==> src/rtl/adapter_to_bus_if.sv <==
// Handshake bundle between the message source, the adapter and the 32-bit bus.
// The slave view is the adapter; the master view is whatever drives and sinks it.
interface adapter_to_bus_if;
   logic         in_enq_ena;
   logic [127:0] in_enq_v;
   logic [15:0]  in_enq_length;
   logic         in_enq_rdy;
   logic         out_enq_ena;
   logic [31:0]  out_enq_v;
   logic         out_enq_last;
   logic         out_enq_rdy;

   modport slave (
      input  in_enq_ena,
      input  in_enq_v,
      input  in_enq_length,
      output in_enq_rdy,
      output out_enq_ena,
      output out_enq_v,
      output out_enq_last,
      input  out_enq_rdy
   );

   modport master (
      output in_enq_ena,
      output in_enq_v,
      output in_enq_length,
      input  in_enq_rdy,
      input  out_enq_ena,
      input  out_enq_v,
      input  out_enq_last,
      output out_enq_rdy
   );
endinterface

==> src/rtl/adapter_to_bus.sv <==
// Serializes a 128-bit message into 1..4 32-bit beats, most significant word first.
// Optional macro ADAPTER_TO_BUS_BACK_TO_BACK_EN accepts the next message on the last beat.
//
// state | meaning
// IDLE  | no message held, ready for a new one
// SEND  | message held, beat idx on the bus
module adapter_to_bus (
   input  logic             CLK,
   input  logic             RST,
   adapter_to_bus_if.slave  bus
);

   typedef enum logic {IDLE, SEND} state_t;

   state_t        state;
   logic [1:0]    idx;
   logic [127:0]  msg_buf;
   logic [31:0]   out_v_q;
   logic          out_last_q;
   logic          out_ena_q;
   logic          in_rdy_q;
   logic [1:0]    new_idx;

   // Index of the highest word present; 0 or oversize lengths mean a full message.
   function automatic logic [1:0] last_idx(input logic [15:0] len);
      if (len == 16'd0 || len > 16'd16) return 2'd3;
      else if (len <= 16'd4)            return 2'd0;
      else if (len <= 16'd8)            return 2'd1;
      else if (len <= 16'd12)           return 2'd2;
      else                              return 2'd3;
   endfunction

   function automatic logic [31:0] word_of(input logic [127:0] m, input logic [1:0] k);
      case (k)
         2'd0:    return m[31:0];
         2'd1:    return m[63:32];
         2'd2:    return m[95:64];
         default: return m[127:96];
      endcase
   endfunction

   assign new_idx = last_idx(bus.in_enq_length);

   always_ff @(posedge CLK) begin
      if (RST) begin
         state      <= IDLE;
         idx        <= 2'd0;
         msg_buf    <= '0;
         out_v_q    <= '0;
         out_last_q <= 1'b0;
         out_ena_q  <= 1'b0;
         in_rdy_q   <= 1'b1;
      end else begin
         case (state)
            IDLE: begin
               if (bus.in_enq_ena) begin
                  msg_buf    <= bus.in_enq_v;
                  idx        <= new_idx;
                  out_v_q    <= word_of(bus.in_enq_v, new_idx);
                  out_last_q <= (new_idx == 2'd0);
                  out_ena_q  <= 1'b1;
                  in_rdy_q   <= 1'b0;
                  state      <= SEND;
               end
            end
            SEND: begin
               if (bus.out_enq_rdy) begin
                  if (idx != 2'd0) begin
                     idx        <= idx - 2'd1;
                     out_v_q    <= word_of(msg_buf, idx - 2'd1);
                     out_last_q <= (idx == 2'd1);
                  end else begin
`ifdef ADAPTER_TO_BUS_BACK_TO_BACK_EN
                     if (bus.in_enq_ena) begin
                        msg_buf    <= bus.in_enq_v;
                        idx        <= new_idx;
                        out_v_q    <= word_of(bus.in_enq_v, new_idx);
                        out_last_q <= (new_idx == 2'd0);
                        out_ena_q  <= 1'b1;
                        in_rdy_q   <= 1'b0;
                        state      <= SEND;
                     end else begin
                        out_v_q    <= '0;
                        out_last_q <= 1'b0;
                        out_ena_q  <= 1'b0;
                        in_rdy_q   <= 1'b1;
                        state      <= IDLE;
                     end
`else
                     out_v_q    <= '0;
                     out_last_q <= 1'b0;
                     out_ena_q  <= 1'b0;
                     in_rdy_q   <= 1'b1;
                     state      <= IDLE;
`endif
                  end
               end
            end
            default: state <= IDLE;
         endcase
      end
   end

`ifdef ADAPTER_TO_BUS_BACK_TO_BACK_EN
   // Last beat leaving this cycle frees the buffer, so a new message may load in its place.
   assign bus.in_enq_rdy = in_rdy_q |
                           ((state == SEND) && (idx == 2'd0) && bus.out_enq_rdy);
`else
   assign bus.in_enq_rdy = in_rdy_q;
`endif
   assign bus.out_enq_ena  = out_ena_q;
   assign bus.out_enq_v    = out_v_q;
   assign bus.out_enq_last = out_last_q;

endmodule

==> src/flat_wrapper.sv <==
// flat-port wrapper written by rule: the top's interface ports become plain ports
module adapter_to_bus_flat 
  (CLK, RST, bus_in_enq_ena, bus_in_enq_v, bus_in_enq_length, bus_in_enq_rdy, bus_out_enq_ena, bus_out_enq_v, bus_out_enq_last, bus_out_enq_rdy);
  adapter_to_bus_if bus_i ();
  input  logic CLK;
  input  logic RST;
  input wire logic [$bits(bus_i.in_enq_ena)-1:0] bus_in_enq_ena;
  input wire logic [$bits(bus_i.in_enq_v)-1:0] bus_in_enq_v;
  input wire logic [$bits(bus_i.in_enq_length)-1:0] bus_in_enq_length;
  output wire logic [$bits(bus_i.in_enq_rdy)-1:0] bus_in_enq_rdy;
  output wire logic [$bits(bus_i.out_enq_ena)-1:0] bus_out_enq_ena;
  output wire logic [$bits(bus_i.out_enq_v)-1:0] bus_out_enq_v;
  output wire logic [$bits(bus_i.out_enq_last)-1:0] bus_out_enq_last;
  input wire logic [$bits(bus_i.out_enq_rdy)-1:0] bus_out_enq_rdy;
  assign bus_i.in_enq_ena = bus_in_enq_ena;
  assign bus_i.in_enq_v = bus_in_enq_v;
  assign bus_i.in_enq_length = bus_in_enq_length;
  assign bus_in_enq_rdy = bus_i.in_enq_rdy;
  assign bus_out_enq_ena = bus_i.out_enq_ena;
  assign bus_out_enq_v = bus_i.out_enq_v;
  assign bus_out_enq_last = bus_i.out_enq_last;
  assign bus_i.out_enq_rdy = bus_out_enq_rdy;
  adapter_to_bus u_core (.CLK(CLK), .RST(RST), .bus(bus_i));
endmodule
==> config.mk <==
export PLATFORM = asap7
export DESIGN_NAME = adapter_to_bus_flat
export DESIGN_NICKNAME = d
export VERILOG_FILES = /design/src/rtl/adapter_to_bus_if.sv /design/src/rtl/adapter_to_bus.sv /design/src/flat_wrapper.sv
export SDC_FILE = /design/constraint.sdc
export NUM_CORES = 1
export LEC_CHECK = 0
export BUFFER_PORTS_ARGS = -buffer_cell BUFx2_ASAP7_75t_R
export CAP_MARGIN = 25
export CORE_ASPECT_RATIO = 1.4
export CORE_UTILIZATION = 31
export CORNER = TC
export CTS_CLUSTER_DIAMETER = 15
export CTS_CLUSTER_SIZE = 8
export DETAILED_ROUTE_END_ITERATION = 8
export PLACE_DENSITY_LB_ADDON = 0.1
export SLEW_MARGIN = 20
export SYNTH_ARGS = -nofsm -noshare
export SYNTH_HDL_FRONTEND = slang
export SYNTH_SLANG_ARGS = --single-unit
==> constraint.sdc <==
# times in ps, capacitances in fF
create_clock -name CLK -period 400 [get_ports CLK]
set_input_delay 80 -clock CLK [delete_from_list [all_inputs] [get_ports CLK]]
set_output_delay 80 -clock CLK [all_outputs]
set_load 5 [all_outputs]
==> run_summary.xml, run 1 <==
<?xml version="1.0" encoding="UTF-8"?>
<metrics>
  <group name="worst_setup_path">
    <metric name="r2r-end" unit="">u_core.bus.out_enq_v[28]</metric>
    <metric name="critical_path_arrival" unit="ps">384</metric>
    <metric name="timing.critical_path.fanout_max" unit="">17</metric>
    <metric name="endpoint_kind" unit="">flop</metric>
    <metric name="ff2ff_path_depth" unit="">5</metric>
    <metric name="worst-endpoint-required" unit="ps">466</metric>
    <metric name="internal_reg_to_reg_setup_slack" unit="ps">87</metric>
    <metric name="timing.critical_path.from_type" unit="">input pin</metric>
    <metric name="critPathKind" unit="">input pin to flop</metric>
    <metric name="worst_r2r_startpoint" unit="">u_core.state</metric>
  </group>
  <group name="timing">
    <metric name="timing.hold.ws" unit="ps">34.1</metric>
    <metric name="slew_of_the_pin_with_the_lowest_slew_margin" unit="ps">168</metric>
    <metric name="timing.fmax" unit="GHz">3.14</metric>
    <metric name="relSlewSlack" unit="%">47.4</metric>
    <metric name="finalHoldViolations" unit="">0</metric>
    <metric name="setup_viol_count_final" unit="">0</metric>
    <metric name="finalCritPeriodShare" unit="%">79.5</metric>
    <metric name="totalNegativeSetupSlack" unit="ps">0</metric>
    <metric name="rsz0062_at_grt" unit="">no</metric>
    <metric name="min_clock_period_post_route" unit="ps">318</metric>
    <metric name="timing.clock.skew" unit="ps">5.88</metric>
    <metric name="report.final.slew_viol_count" unit="">0</metric>
  </group>
  <group name="routing">
    <metric name="drtPass1Iterations" unit="">4</metric>
    <metric name="remaining_drc_errors" unit="">0</metric>
    <metric name="antenna_violating_nets_post_route" unit="">0</metric>
    <metric name="vias" unit="">8707</metric>
    <metric name="drt-vias-per-instance" unit="">7.39</metric>
    <metric name="dr.first_iter.drc_count" unit="">147</metric>
    <metric name="routed_length_per_instance" unit="um">2.75</metric>
    <metric name="routed_wl" unit="um">3240</metric>
  </group>
  <group name="synthesis">
    <metric name="synth_cell_types" unit="">35</metric>
    <metric name="synth_area_leaders" unit="">DFFHQNx1_ASAP7_75t_R 36%, OA211x2_ASAP7_75t_R 13%, NAND2x1_ASAP7_75t_R 8.3%</metric>
    <metric name="yosys_warnings" unit="">1</metric>
    <metric name="synthCells" unit="">841</metric>
    <metric name="synth_area" unit="sq um">109</metric>
    <metric name="synth_fp_nets" unit="">989</metric>
    <metric name="synth_sequential_area_ratio" unit="%">35.8</metric>
    <metric name="synth_area_per_cell" unit="sq um">0.130</metric>
    <metric name="synth-seq-cells" unit="">134</metric>
    <metric name="synth_top_area_share" unit="%">35.8</metric>
    <metric name="netlist.top_cell.by_area" unit="">DFFHQNx1_ASAP7_75t_R</metric>
  </group>
  <group name="floorplanning">
    <metric name="fp.dieArea" unit="sq um">432</metric>
    <metric name="design.core.area" unit="sq um">346</metric>
    <metric name="row_count" unit="">81</metric>
    <metric name="floorplan.die.height" unit="um">24.2</metric>
    <metric name="floorplan.die.width" unit="um">17.9</metric>
    <metric name="initial_core_utilization" unit="%">31.5</metric>
    <metric name="floorplan.io_pins" unit="">183</metric>
  </group>
  <group name="cells_and_area">
    <metric name="mostFrequentLayoutCell" unit="">BUFx2_ASAP7_75t_R</metric>
    <metric name="final-instance-count-excl-fill" unit="">1179</metric>
    <metric name="final_core_utilization" unit="%">38.9</metric>
    <metric name="final_cell_mix" unit="">182 x BUFx2_ASAP7_75t_R, 131 x DFFHQNx1_ASAP7_75t_R, 119 x OA211x2_ASAP7_75t_R, 103 x NAND2x1_ASAP7_75t_R, 59 x INVx1_ASAP7_75t_R</metric>
    <metric name="fin_nets" unit="">1152</metric>
    <metric name="layout_cell_area_excl_fill" unit="sq um">135</metric>
    <metric name="n_antenna_cell" unit="">0</metric>
    <metric name="areaGrowthSynthToFinish" unit="%">23.5</metric>
    <metric name="fillerInstances" unit="">1799</metric>
    <metric name="drive_above_1_share" unit="%">49.6</metric>
  </group>
  <group name="clock_tree">
    <metric name="tritoncts" unit="">built</metric>
    <metric name="ctsResizeCount" unit="">0</metric>
    <metric name="clkTransAtPathRegs" unit="ps">14</metric>
    <metric name="cts_made_buffers" unit="">17</metric>
    <metric name="cts_num_sinks" unit="">134</metric>
    <metric name="clk-insertion-delay-late" unit="ps">80</metric>
    <metric name="post-cts-setup-buffer-count" unit="">0</metric>
    <metric name="cts-hold-fix-buffers" unit="">0</metric>
    <metric name="ctsLongestPathBuffers" unit="">2</metric>
    <metric name="cts_root_buffer" unit="">BUFx8_ASAP7_75t_R</metric>
    <metric name="ctsHtreeMaxLevel" unit="">4</metric>
  </group>
  <group name="worst_hold_path">
    <metric name="hold_startpoint" unit="">bus_in_enq_v[62]</metric>
    <metric name="worst_hold_path.endpoint" unit="">u_core.msg_buf[62]</metric>
    <metric name="hold_depth" unit="">2</metric>
    <metric name="timing.hold.worst.class" unit="">input pin to flop</metric>
  </group>
  <group name="place">
    <metric name="routabilityCongestion" unit="">0.544</metric>
    <metric name="detailed_place.area" unit="sq um">125</metric>
    <metric name="placed_cells" unit="">1147</metric>
    <metric name="port_buffers" unit="">182</metric>
    <metric name="detailed_place_hpwl" unit="um">2300</metric>
  </group>
  <group name="job">
    <metric name="timing.max_cap.violations" unit="">0</metric>
  </group>
  <group name="pwr">
    <metric name="swShare" unit="%">25.1</metric>
    <metric name="max-vdd-ir-drop" unit="mV">5.31</metric>
    <metric name="cell_int_power" unit="mW">1.08</metric>
    <metric name="power_switching" unit="mW">0.363</metric>
    <metric name="portion_of_total_power_attributed_to_sequential_cells" unit="%">32.9</metric>
    <metric name="combinationalPowerShare" unit="%">19.0</metric>
    <metric name="p_per_area" unit="nW/um^2">10700</metric>
    <metric name="static-leakage-power" unit="nW">117</metric>
    <metric name="clkPwrFrac" unit="%">48.1</metric>
  </group>
  <group name="grt">
    <metric name="gr-total-overflow" unit="">0</metric>
    <metric name="groute.usage.overall" unit="%">8.99</metric>
    <metric name="grt_start_max_net_pins" unit="">110</metric>
    <metric name="grt_pass1_vias" unit="">8234</metric>
    <metric name="global_route_wire_length_before_repair" unit="um">4760</metric>
  </group>
  <group name="outcome">
    <metric name="run_status" unit="">completed</metric>
  </group>
</metrics>
cell families after synthesis:
logic type	count (synthesis)	synth area share, %
XOR/XNOR	2	0.294
buffers and inverters	128	7.10
AO/OA/AOI/OAI	318	35.5
AND/OR/NAND/NOR	259	21.3
flip-flops	134	35.8
cell usage after synthesis:
library cell / number
AO22x1_ASAP7_75t_R: 16
INVx1_ASAP7_75t_R: 60
AO221x1_ASAP7_75t_R: 2
AND4x1_ASAP7_75t_R: 3
AOI211x1_ASAP7_75t_R: 1
BUFx6f_ASAP7_75t_R: 2
OR4x1_ASAP7_75t_R: 5
BUFx3_ASAP7_75t_R: 1
XNOR2x2_ASAP7_75t_R: 1
OR2x2_ASAP7_75t_R: 22
AO32x1_ASAP7_75t_R: 21
AOI21x1_ASAP7_75t_R: 12
NAND2x1_ASAP7_75t_R: 103
OR4x2_ASAP7_75t_R: 1
DFFHQNx1_ASAP7_75t_R: 134
OR3x1_ASAP7_75t_R: 35
NOR2x1_ASAP7_75t_R: 10
OAI21x1_ASAP7_75t_R: 12
OA21x2_ASAP7_75t_R: 33
AO211x2_ASAP7_75t_R: 4
OA22x2_ASAP7_75t_R: 9
NAND3x1_ASAP7_75t_R: 2
AND5x1_ASAP7_75t_R: 2
AO31x2_ASAP7_75t_R: 1
XOR2x2_ASAP7_75t_R: 1
AND2x2_ASAP7_75t_R: 55
BUFx2_ASAP7_75t_R: 65
AOI221x1_ASAP7_75t_R: 10
OA31x2_ASAP7_75t_R: 7
OA211x2_ASAP7_75t_R: 119
AO21x1_ASAP7_75t_R: 47
AO33x2_ASAP7_75t_R: 3
OAI22x1_ASAP7_75t_R: 21
AND3x1_ASAP7_75t_R: 18
NOR3x1_ASAP7_75t_R: 3
worst max-delay path by stage:
| stage | startpoint | endpoint | slack [ps] | depth (start not counted) |
|---|---|---|---|---|
| final | bus_in_enq_length[9] | u_core.bus.out_enq_v[19] | 82 | 7 |
| after detailed placement | bus_in_enq_length[1] | u_core.bus.out_enq_v[29] | 8 | 7 |
| after floorplan | bus_in_enq_length[2] | u_core.bus.out_enq_v[17] | 53 | 8 |
| after CTS | u_core.state | u_core.bus.out_enq_v[29] | 81 | 5 |
| after global placement | bus_in_enq_length[1] | u_core.bus.out_enq_v[29] | 10 | 7 |
| after global routing | bus_in_enq_length[13] | u_core.bus.out_enq_v[26] | 73 | 7 |
per-layer routing:
| metal | track usage [%] | share of wire, % | vias to the layer above | wire length (um) |
|---|---|---|---|---|
| M5 | 2.75 | 3.7 | 0 | 120 |
| M2 | 18.9 | 39 | 4817 | 1270 |
| M3 | 18.9 | 50 | 404 | 1620 |
| M6 | 0 | 0 | 0 | 0 |
| M4 | 3.15 | 7.1 | 101 | 230 |
| M1 | - | - | 3385 | - |
| M7 | 0 | 0 | - | 0 |
flip-flops by register name (all words and copies together) (netlist names):
| signal | flops |
|---|---|
| u_core.bus.out_enq_v | 32 |
| u_core.idx | 2 |
| u_core.bus.out_enq_ena | 1 |
| u_core.msg_buf | 96 |
| u_core.state | 1 |
| u_core.bus.out_enq_last | 1 |
| u_core.bus.in_enq_rdy | 1 |
stage by stage:
stage               total power, mW  setup slack [ps]
CTS                            1.46              81.0
floorplan                     0.691              52.6
finish                         1.45              82.0
global route                   1.48              72.7
global placement              0.763              9.91
detailed placement            0.763              7.57
power by group through the flow:
stage | registers (mW) | logic [mW] | clock network [mW]
after global placement | 0.486 | 0.277 | 0
final | 0.476 | 0.275 | 0.696
after global routing | 0.478 | 0.290 | 0.717
after detailed placement | 0.486 | 0.277 | 0
after CTS | 0.476 | 0.278 | 0.704
after floorplan | 0.481 | 0.210 | 0
worst max-delay path: stages:
cell and delay (ps):
BUFx2_ASAP7_75t_R 15, OR4x1_ASAP7_75t_R 54, OR3x1_ASAP7_75t_R 47, NOR2x1_ASAP7_75t_R 37, NAND3x1_ASAP7_75t_R 60, OR3x1_ASAP7_75t_R 49
AO32x1_ASAP7_75t_R 28
cell type report:
cell class                      count  area (sq um)  area share, %
Timing Repair Buffer              212          16.6           12.3
Multi-Input combinational cell    579          62.3           46.2
Clock inverter                      2         0.146          0.108
Clock buffer                       30          9.27           6.88
Inverter                           60          2.64           1.96
Tap cell                          162          4.72           3.51
Sequential cell                   134          39.1           29.0
(Power assumes the default switching activity.)
==> run 2: changes to the inputs <==
Clock period 400 ps to 289 ps, I/O delays scaled along.
==> run 2 against run 1 <==
Final area rose by 3.2%. Largest power group unchanged. Register-to-register slack got worse by 82 ps. Via count up 2.6%. Critical path type is now flop to flop.
==> run_summary.xml, run 2 (synthesis gave the netlist of run 1 again) <==
<?xml version="1.0" encoding="UTF-8"?>
<metrics>
  <group name="outcome">
    <metric name="run_status" unit="">completed</metric>
  </group>
  <group name="timing">
    <metric name="setup_viol_count_final" unit="">0</metric>
    <metric name="slew_of_the_pin_with_the_lowest_slew_margin" unit="ps">190</metric>
    <metric name="finalHoldViolations" unit="">0</metric>
    <metric name="rsz0062_at_grt" unit="">no</metric>
    <metric name="timing.clock.skew" unit="ps">5.47</metric>
    <metric name="min_clock_period_post_route" unit="ps">285</metric>
    <metric name="report.final.slew_viol_count" unit="">0</metric>
    <metric name="final.setup.worst_slack" unit="ps">4.42</metric>
    <metric name="finalCritPeriodShare" unit="%">98.5</metric>
    <metric name="timing.fmax" unit="GHz">3.51</metric>
    <metric name="relSlewSlack" unit="%">40.7</metric>
  </group>
  <group name="floorplanning">
    <metric name="row_count" unit="">81</metric>
    <metric name="fp.dieArea" unit="sq um">432</metric>
    <metric name="floorplan.io_pins" unit="">183</metric>
    <metric name="floorplan.die.height" unit="um">24.2</metric>
    <metric name="initial_core_utilization" unit="%">31.5</metric>
    <metric name="design.core.area" unit="sq um">346</metric>
    <metric name="floorplan.die.width" unit="um">17.9</metric>
  </group>
  <group name="routing">
    <metric name="drt-vias-per-instance" unit="">7.27</metric>
    <metric name="routed_length_per_instance" unit="um">2.64</metric>
    <metric name="dr_wl_m3" unit="um">1610</metric>
    <metric name="remaining_drc_errors" unit="">0</metric>
    <metric name="vias" unit="">8932</metric>
    <metric name="dr.first_iter.drc_count" unit="">163</metric>
    <metric name="uppermost_layer_routed" unit="">M5</metric>
    <metric name="drtPass1Iterations" unit="">4</metric>
    <metric name="routed_wl" unit="um">3240</metric>
    <metric name="antenna_violating_nets_post_route" unit="">0</metric>
    <metric name="detail_route.wirelength.m2" unit="um">1280</metric>
    <metric name="routed_wire_length_on_m4" unit="um">223</metric>
  </group>
  <group name="clock_tree">
    <metric name="clkTransAtPathRegs" unit="ps">13</metric>
    <metric name="clk-insertion-delay-late" unit="ps">78</metric>
    <metric name="cts_num_sinks" unit="">134</metric>
    <metric name="ctsLongestPathBuffers" unit="">2</metric>
    <metric name="ctsHtreeMaxLevel" unit="">4</metric>
    <metric name="cts_root_buffer" unit="">BUFx8_ASAP7_75t_R</metric>
    <metric name="tritoncts" unit="">built</metric>
    <metric name="cts_made_buffers" unit="">17</metric>
  </group>
  <group name="cells_and_area">
    <metric name="mostFrequentLayoutCell" unit="">BUFx2_ASAP7_75t_R</metric>
    <metric name="fin_nets" unit="">1202</metric>
    <metric name="n_antenna_cell" unit="">0</metric>
    <metric name="largest_register" unit="">u_core.msg_buf</metric>
    <metric name="final_cell_mix" unit="">183 x BUFx2_ASAP7_75t_R, 131 x DFFHQNx1_ASAP7_75t_R, 119 x OA211x2_ASAP7_75t_R, 102 x NAND2x1_ASAP7_75t_R, 59 x INVx1_ASAP7_75t_R</metric>
    <metric name="final-instance-count-excl-fill" unit="">1228</metric>
    <metric name="fillerInstances" unit="">1821</metric>
    <metric name="largest_register_ffs" unit="">96</metric>
    <metric name="areaGrowthSynthToFinish" unit="%">27.5</metric>
    <metric name="drive_above_1_share" unit="%">52.3</metric>
  </group>
  <group name="worst_setup_path">
    <metric name="timing.critical_path.fanout_max" unit="">94</metric>
    <metric name="timing.critical_path.from_type" unit="">flop</metric>
    <metric name="critPathKind" unit="">flop to flop</metric>
    <metric name="critical_path_arrival" unit="ps">348</metric>
    <metric name="endpoint_kind" unit="">flop</metric>
    <metric name="worst-endpoint-required" unit="ps">352</metric>
    <metric name="ff2ff_path_depth" unit="">5</metric>
  </group>
  <group name="worst_hold_path">
    <metric name="hold_depth" unit="">2</metric>
    <metric name="timing.hold.worst.class" unit="">input pin to flop</metric>
  </group>
  <group name="pwr">
    <metric name="p_per_area" unit="nW/um^2">13500</metric>
    <metric name="static-leakage-power" unit="nW">125</metric>
    <metric name="total_power" unit="mW">1.88</metric>
    <metric name="max-vdd-ir-drop" unit="mV">6.08</metric>
  </group>
  <group name="place">
    <metric name="routabilityCongestion" unit="">0.550</metric>
    <metric name="port_buffers" unit="">182</metric>
    <metric name="pre_cts_slack" unit="ps">-53.2</metric>
    <metric name="placed_cells" unit="">1197</metric>
    <metric name="detailed_place_hpwl" unit="um">2340</metric>
  </group>
  <group name="grt">
    <metric name="global_route_wire_length_before_repair" unit="um">4800</metric>
    <metric name="groute.usage.overall" unit="%">9.03</metric>
    <metric name="gr-total-overflow" unit="">0</metric>
    <metric name="grt_start_max_net_pins" unit="">95</metric>
    <metric name="grt_pass1_vias" unit="">8512</metric>
  </group>
  <group name="job">
    <metric name="timing.max_cap.violations" unit="">0</metric>
  </group>
</metrics>
## run 2: changes by cell type in the layout (fill, tap and decap cells not counted), sizes merged
cell / before / now
BUF: 242 / 291
## run 2: final cells by class
class	count	area (sq um)	share of cell area (%)
sequential	134	39.1	28.1
clock buffer	29	7.74	5.57
timing repair buffer	262	22.2	15.9
tap	162	4.72	3.40
clock inverter	2	0.146	0.105
inverter	60	2.64	1.90
multi-input combinational	579	62.5	45.0
## run 2: power breakdown
part | total [mW] | internal [mW] | switching (mW)
clock network | 0.822 | 0.562 | 0.260
logic | 0.402 | 0.200 | 0.202
registers | 0.655 | 0.624 | 0.0318
total | 1.88 | 1.39 | 0.494
## run 2: what timing repair did
| action | in CTS | in global routing |
|---|---|---|
| setup buffers | 0 | 0 |
| endpoints found under the setup margin | 0 | 24 |
| resized for setup | 0 | 2 |
| hold buffers | 0 | 0 |
## run 2: worst max-delay path, cell delays in order, from the launching register on
cell                  delay (ps)
DFFHQNx2_ASAP7_75t_R          60
BUFx4f_ASAP7_75t_R            34
NAND2x2_ASAP7_75t_R           17
BUFx24_ASAP7_75t_R            32
NAND2x1_ASAP7_75t_R           34
OA211x2_ASAP7_75t_R           32
## run 2: worst paths after layout
check | start | endpoint | slack (ps)
setup / recovery | u_core.state | u_core.msg_buf[85] | 4
hold / removal | bus_in_enq_v[35] | u_core.msg_buf[35] | 13
hold reg to reg | u_core.bus.out_enq_v[15] | u_core.bus.out_enq_v[15] | 62
setup reg to reg | u_core.state | u_core.msg_buf[85] | 4
## run 2: layer usage
layer	up-vias	GRT usage, %
M1	3484	-
M2	4899	19.7
M3	454	18.8
M4	95	2.40
M5	0	3.08
M6	0	0
M7	-	0
## run 2: metrics by stage
step	TNS [ps]	area (sq um)	utilization, %	hold WS, ps
after global placement	-1496	131	37.9	62.1
after detailed placement	-1549	131	37.9	60.7
final	0	139	40.2	12.5
after global routing	0	139	40.2	7.82
after floorplan	-605	110	-	55.9
after CTS	0	139	40.2	8.53
==> run 3: changes to the inputs <==
Settings changed: CELL_PAD_IN_SITES_DETAIL_PLACEMENT set to 1, CELL_PAD_IN_SITES_GLOBAL_PLACEMENT set to 1.
==> run 3 against run 2 <==
Non-clock buffer count rose by 5. Cell count rose by 0.49%. Sequential cell count did not move. Die area did not move. Clock skew rose by 0.077 ps. Final area fell by 0.52%. Sequential share of layout area rose by 0.15 points. Global-route usage rose by 0.077 points. Critical path depth rose by 2. Sequential power barely moved. Clock power fell by 9.2%. Largest cell class unchanged. Highest routed layer unchanged. Clock-buffer cell count fell by 6.
==> run_summary.xml, run 3 (synthesis gave the netlist of run 1 again) <==
<?xml version="1.0" encoding="UTF-8"?>
<metrics>
  <group name="floorplanning">
    <metric name="floorplan.die.height" unit="um">24.2</metric>
    <metric name="floorplan.io_pins" unit="">183</metric>
    <metric name="initial_core_utilization" unit="%">31.5</metric>
    <metric name="row_count" unit="">81</metric>
    <metric name="fp.dieArea" unit="sq um">432</metric>
    <metric name="floorplan.die.width" unit="um">17.9</metric>
    <metric name="design.core.area" unit="sq um">346</metric>
  </group>
  <group name="clock_tree">
    <metric name="ctsLongestPathBuffers" unit="">2</metric>
    <metric name="cts_num_sinks" unit="">134</metric>
    <metric name="clkTransAtPathRegs" unit="ps">13</metric>
    <metric name="ctsHtreeMaxLevel" unit="">4</metric>
    <metric name="clk-insertion-delay-late" unit="ps">80</metric>
    <metric name="cts_root_buffer" unit="">BUFx8_ASAP7_75t_R</metric>
    <metric name="cts_made_buffers" unit="">17</metric>
    <metric name="tritoncts" unit="">built</metric>
    <metric name="post-cts-setup-buffer-count" unit="">0</metric>
    <metric name="cts-hold-fix-buffers" unit="">0</metric>
    <metric name="ctsResizeCount" unit="">0</metric>
  </group>
  <group name="routing">
    <metric name="vias" unit="">8886</metric>
    <metric name="routed_length_per_instance" unit="um">2.65</metric>
    <metric name="drt-vias-per-instance" unit="">7.20</metric>
    <metric name="antenna_violating_nets_post_route" unit="">0</metric>
    <metric name="drtPass1Iterations" unit="">4</metric>
    <metric name="remaining_drc_errors" unit="">0</metric>
    <metric name="dr.first_iter.drc_count" unit="">161</metric>
    <metric name="routed_wl" unit="um">3270</metric>
  </group>
  <group name="place">
    <metric name="pre_cts_slack" unit="ps">-49.2</metric>
    <metric name="port_buffers" unit="">182</metric>
    <metric name="routabilityCongestion" unit="">0.535</metric>
    <metric name="detailed_place.area" unit="sq um">131</metric>
    <metric name="detailed_place_hpwl" unit="um">2420</metric>
  </group>
  <group name="cells_and_area">
    <metric name="multiInputGateArea" unit="sq um">62.5</metric>
    <metric name="mostFrequentLayoutCell" unit="">BUFx2_ASAP7_75t_R</metric>
    <metric name="fin_nets" unit="">1207</metric>
    <metric name="drive_above_1_share" unit="%">52.4</metric>
    <metric name="areaGrowthSynthToFinish" unit="%">26.8</metric>
    <metric name="largest_register" unit="">u_core.msg_buf</metric>
    <metric name="layout_cell_area_excl_fill" unit="sq um">138</metric>
    <metric name="final_cell_mix" unit="">184 x BUFx2_ASAP7_75t_R, 131 x DFFHQNx1_ASAP7_75t_R, 119 x OA211x2_ASAP7_75t_R, 103 x NAND2x1_ASAP7_75t_R, 60 x BUFx3_ASAP7_75t_R</metric>
    <metric name="n_antenna_cell" unit="">0</metric>
    <metric name="seq_area" unit="sq um">39.1</metric>
    <metric name="largest_register_ffs" unit="">96</metric>
    <metric name="fillerInstances" unit="">2160</metric>
    <metric name="final_core_utilization" unit="%">40.0</metric>
  </group>
  <group name="timing">
    <metric name="timing.fmax" unit="GHz">3.59</metric>
    <metric name="slew_of_the_pin_with_the_lowest_slew_margin" unit="ps">104</metric>
    <metric name="final.setup.worst_slack" unit="ps">10.8</metric>
    <metric name="setup_viol_count_final" unit="">0</metric>
    <metric name="finalCritPeriodShare" unit="%">96.3</metric>
    <metric name="report.final.slew_viol_count" unit="">0</metric>
    <metric name="timing.hold.ws" unit="ps">12.0</metric>
    <metric name="rsz0062_at_grt" unit="">no</metric>
    <metric name="relSlewSlack" unit="%">67.5</metric>
    <metric name="finalHoldViolations" unit="">0</metric>
    <metric name="timing.clock.skew" unit="ps">5.55</metric>
    <metric name="min_clock_period_post_route" unit="ps">278</metric>
  </group>
  <group name="pwr">
    <metric name="p_per_area" unit="nW/um^2">13000</metric>
    <metric name="static-leakage-power" unit="nW">124</metric>
    <metric name="max-vdd-ir-drop" unit="mV">5.78</metric>
  </group>
  <group name="worst_hold_path">
    <metric name="hold_startpoint" unit="">bus_in_enq_v[56]</metric>
    <metric name="timing.hold.worst.class" unit="">input pin to flop</metric>
    <metric name="hold_depth" unit="">2</metric>
    <metric name="worst_hold_path.endpoint" unit="">u_core.msg_buf[56]</metric>
  </group>
  <group name="worst_setup_path">
    <metric name="critical_path_arrival" unit="ps">349</metric>
    <metric name="endpoint_kind" unit="">flop</metric>
    <metric name="critPathKind" unit="">flop to flop</metric>
    <metric name="worst_r2r_startpoint" unit="">u_core.idx[0]</metric>
    <metric name="ff2ff_path_depth" unit="">7</metric>
    <metric name="worst-endpoint-required" unit="ps">359</metric>
    <metric name="critical_path.startpoint" unit="">u_core.idx[0]</metric>
    <metric name="timing.critical_path.fanout_max" unit="">38</metric>
    <metric name="r2r-end" unit="">u_core.bus.out_enq_v[17]</metric>
    <metric name="internal_reg_to_reg_setup_slack" unit="ps">11</metric>
    <metric name="timing.critical_path.from_type" unit="">flop</metric>
  </group>
  <group name="grt">
    <metric name="grt_start_max_net_pins" unit="">51</metric>
    <metric name="global_route_wire_length_before_repair" unit="um">4860</metric>
    <metric name="grt_pass1_vias" unit="">8580</metric>
    <metric name="groute.usage.overall" unit="%">9.10</metric>
    <metric name="gr-total-overflow" unit="">0</metric>
  </group>
  <group name="outcome">
    <metric name="run_status" unit="">completed</metric>
  </group>
  <group name="job">
    <metric name="timing.max_cap.violations" unit="">0</metric>
  </group>
</metrics>
==> run 3: per-layer routing <==
metal	track usage, %	wire length [um]	vias to the layer above
M4	2.39	175	96
M6	0	0	0
M7	0	0	-
M1	-	-	3495
M3	18.8	1610	368
M5	2.75	109	0
M2	20.3	1370	4927
==> run 3: worst max-delay path by stage <==
| stage | endpoint | slack [ps] | depth (start not counted) |
|---|---|---|---|
| after floorplan | u_core.bus.out_enq_v[14] | -32 | 7 |
| after global placement | u_core.bus.out_enq_v[25] | -48 | 8 |
| after detailed placement | u_core.bus.out_enq_v[18] | -49 | 8 |
| after CTS | u_core.bus.out_enq_v[29] | 3 | 5 |
| after global routing | u_core.bus.out_enq_v[17] | 0.8 | 7 |
| final | u_core.bus.out_enq_v[17] | 11 | 7 |
==> run 3: per-stage QoR <==
step | cells | total power [mW] | TNS, ps
final | 1234 | 1.80 | 0
after global routing | 1234 | 1.85 | 0
after CTS | 1234 | 1.82 | 0
after detailed placement | 1202 | 1.07 | -1507
after global placement | 1202 | 1.07 | -1475
after floorplan | 841 | 0.957 | -605
==> run 3: cell type report <==
| class | count | share of cell area (%) |
|---|---|---|
| sequential | 134 | 28.3 |
| clock buffer | 23 | 4.57 |
| multi-input combinational | 579 | 45.2 |
| timing repair buffer | 267 | 16.1 |
| tap | 162 | 3.41 |
| clock inverter | 9 | 0.559 |
| inverter | 60 | 1.91 |
==> run 3: report_power, final <==
part	total, mW	switching (mW)	internal [mW]
clock network	0.746	0.273	0.472
registers	0.657	0.0340	0.623
logic	0.397	0.200	0.197
==> run 3: critical path, stage by stage, from the launching register on <==
cell                  delay (ps)
DFFHQNx2_ASAP7_75t_R          62
BUFx6f_ASAP7_75t_R            40
NAND2x1_ASAP7_75t_R           28
BUFx3_ASAP7_75t_R             45
OAI22x1_ASAP7_75t_R           21
AND3x1_ASAP7_75t_R            21
AO21x1_ASAP7_75t_R            22
OA21x2_ASAP7_75t_R            24
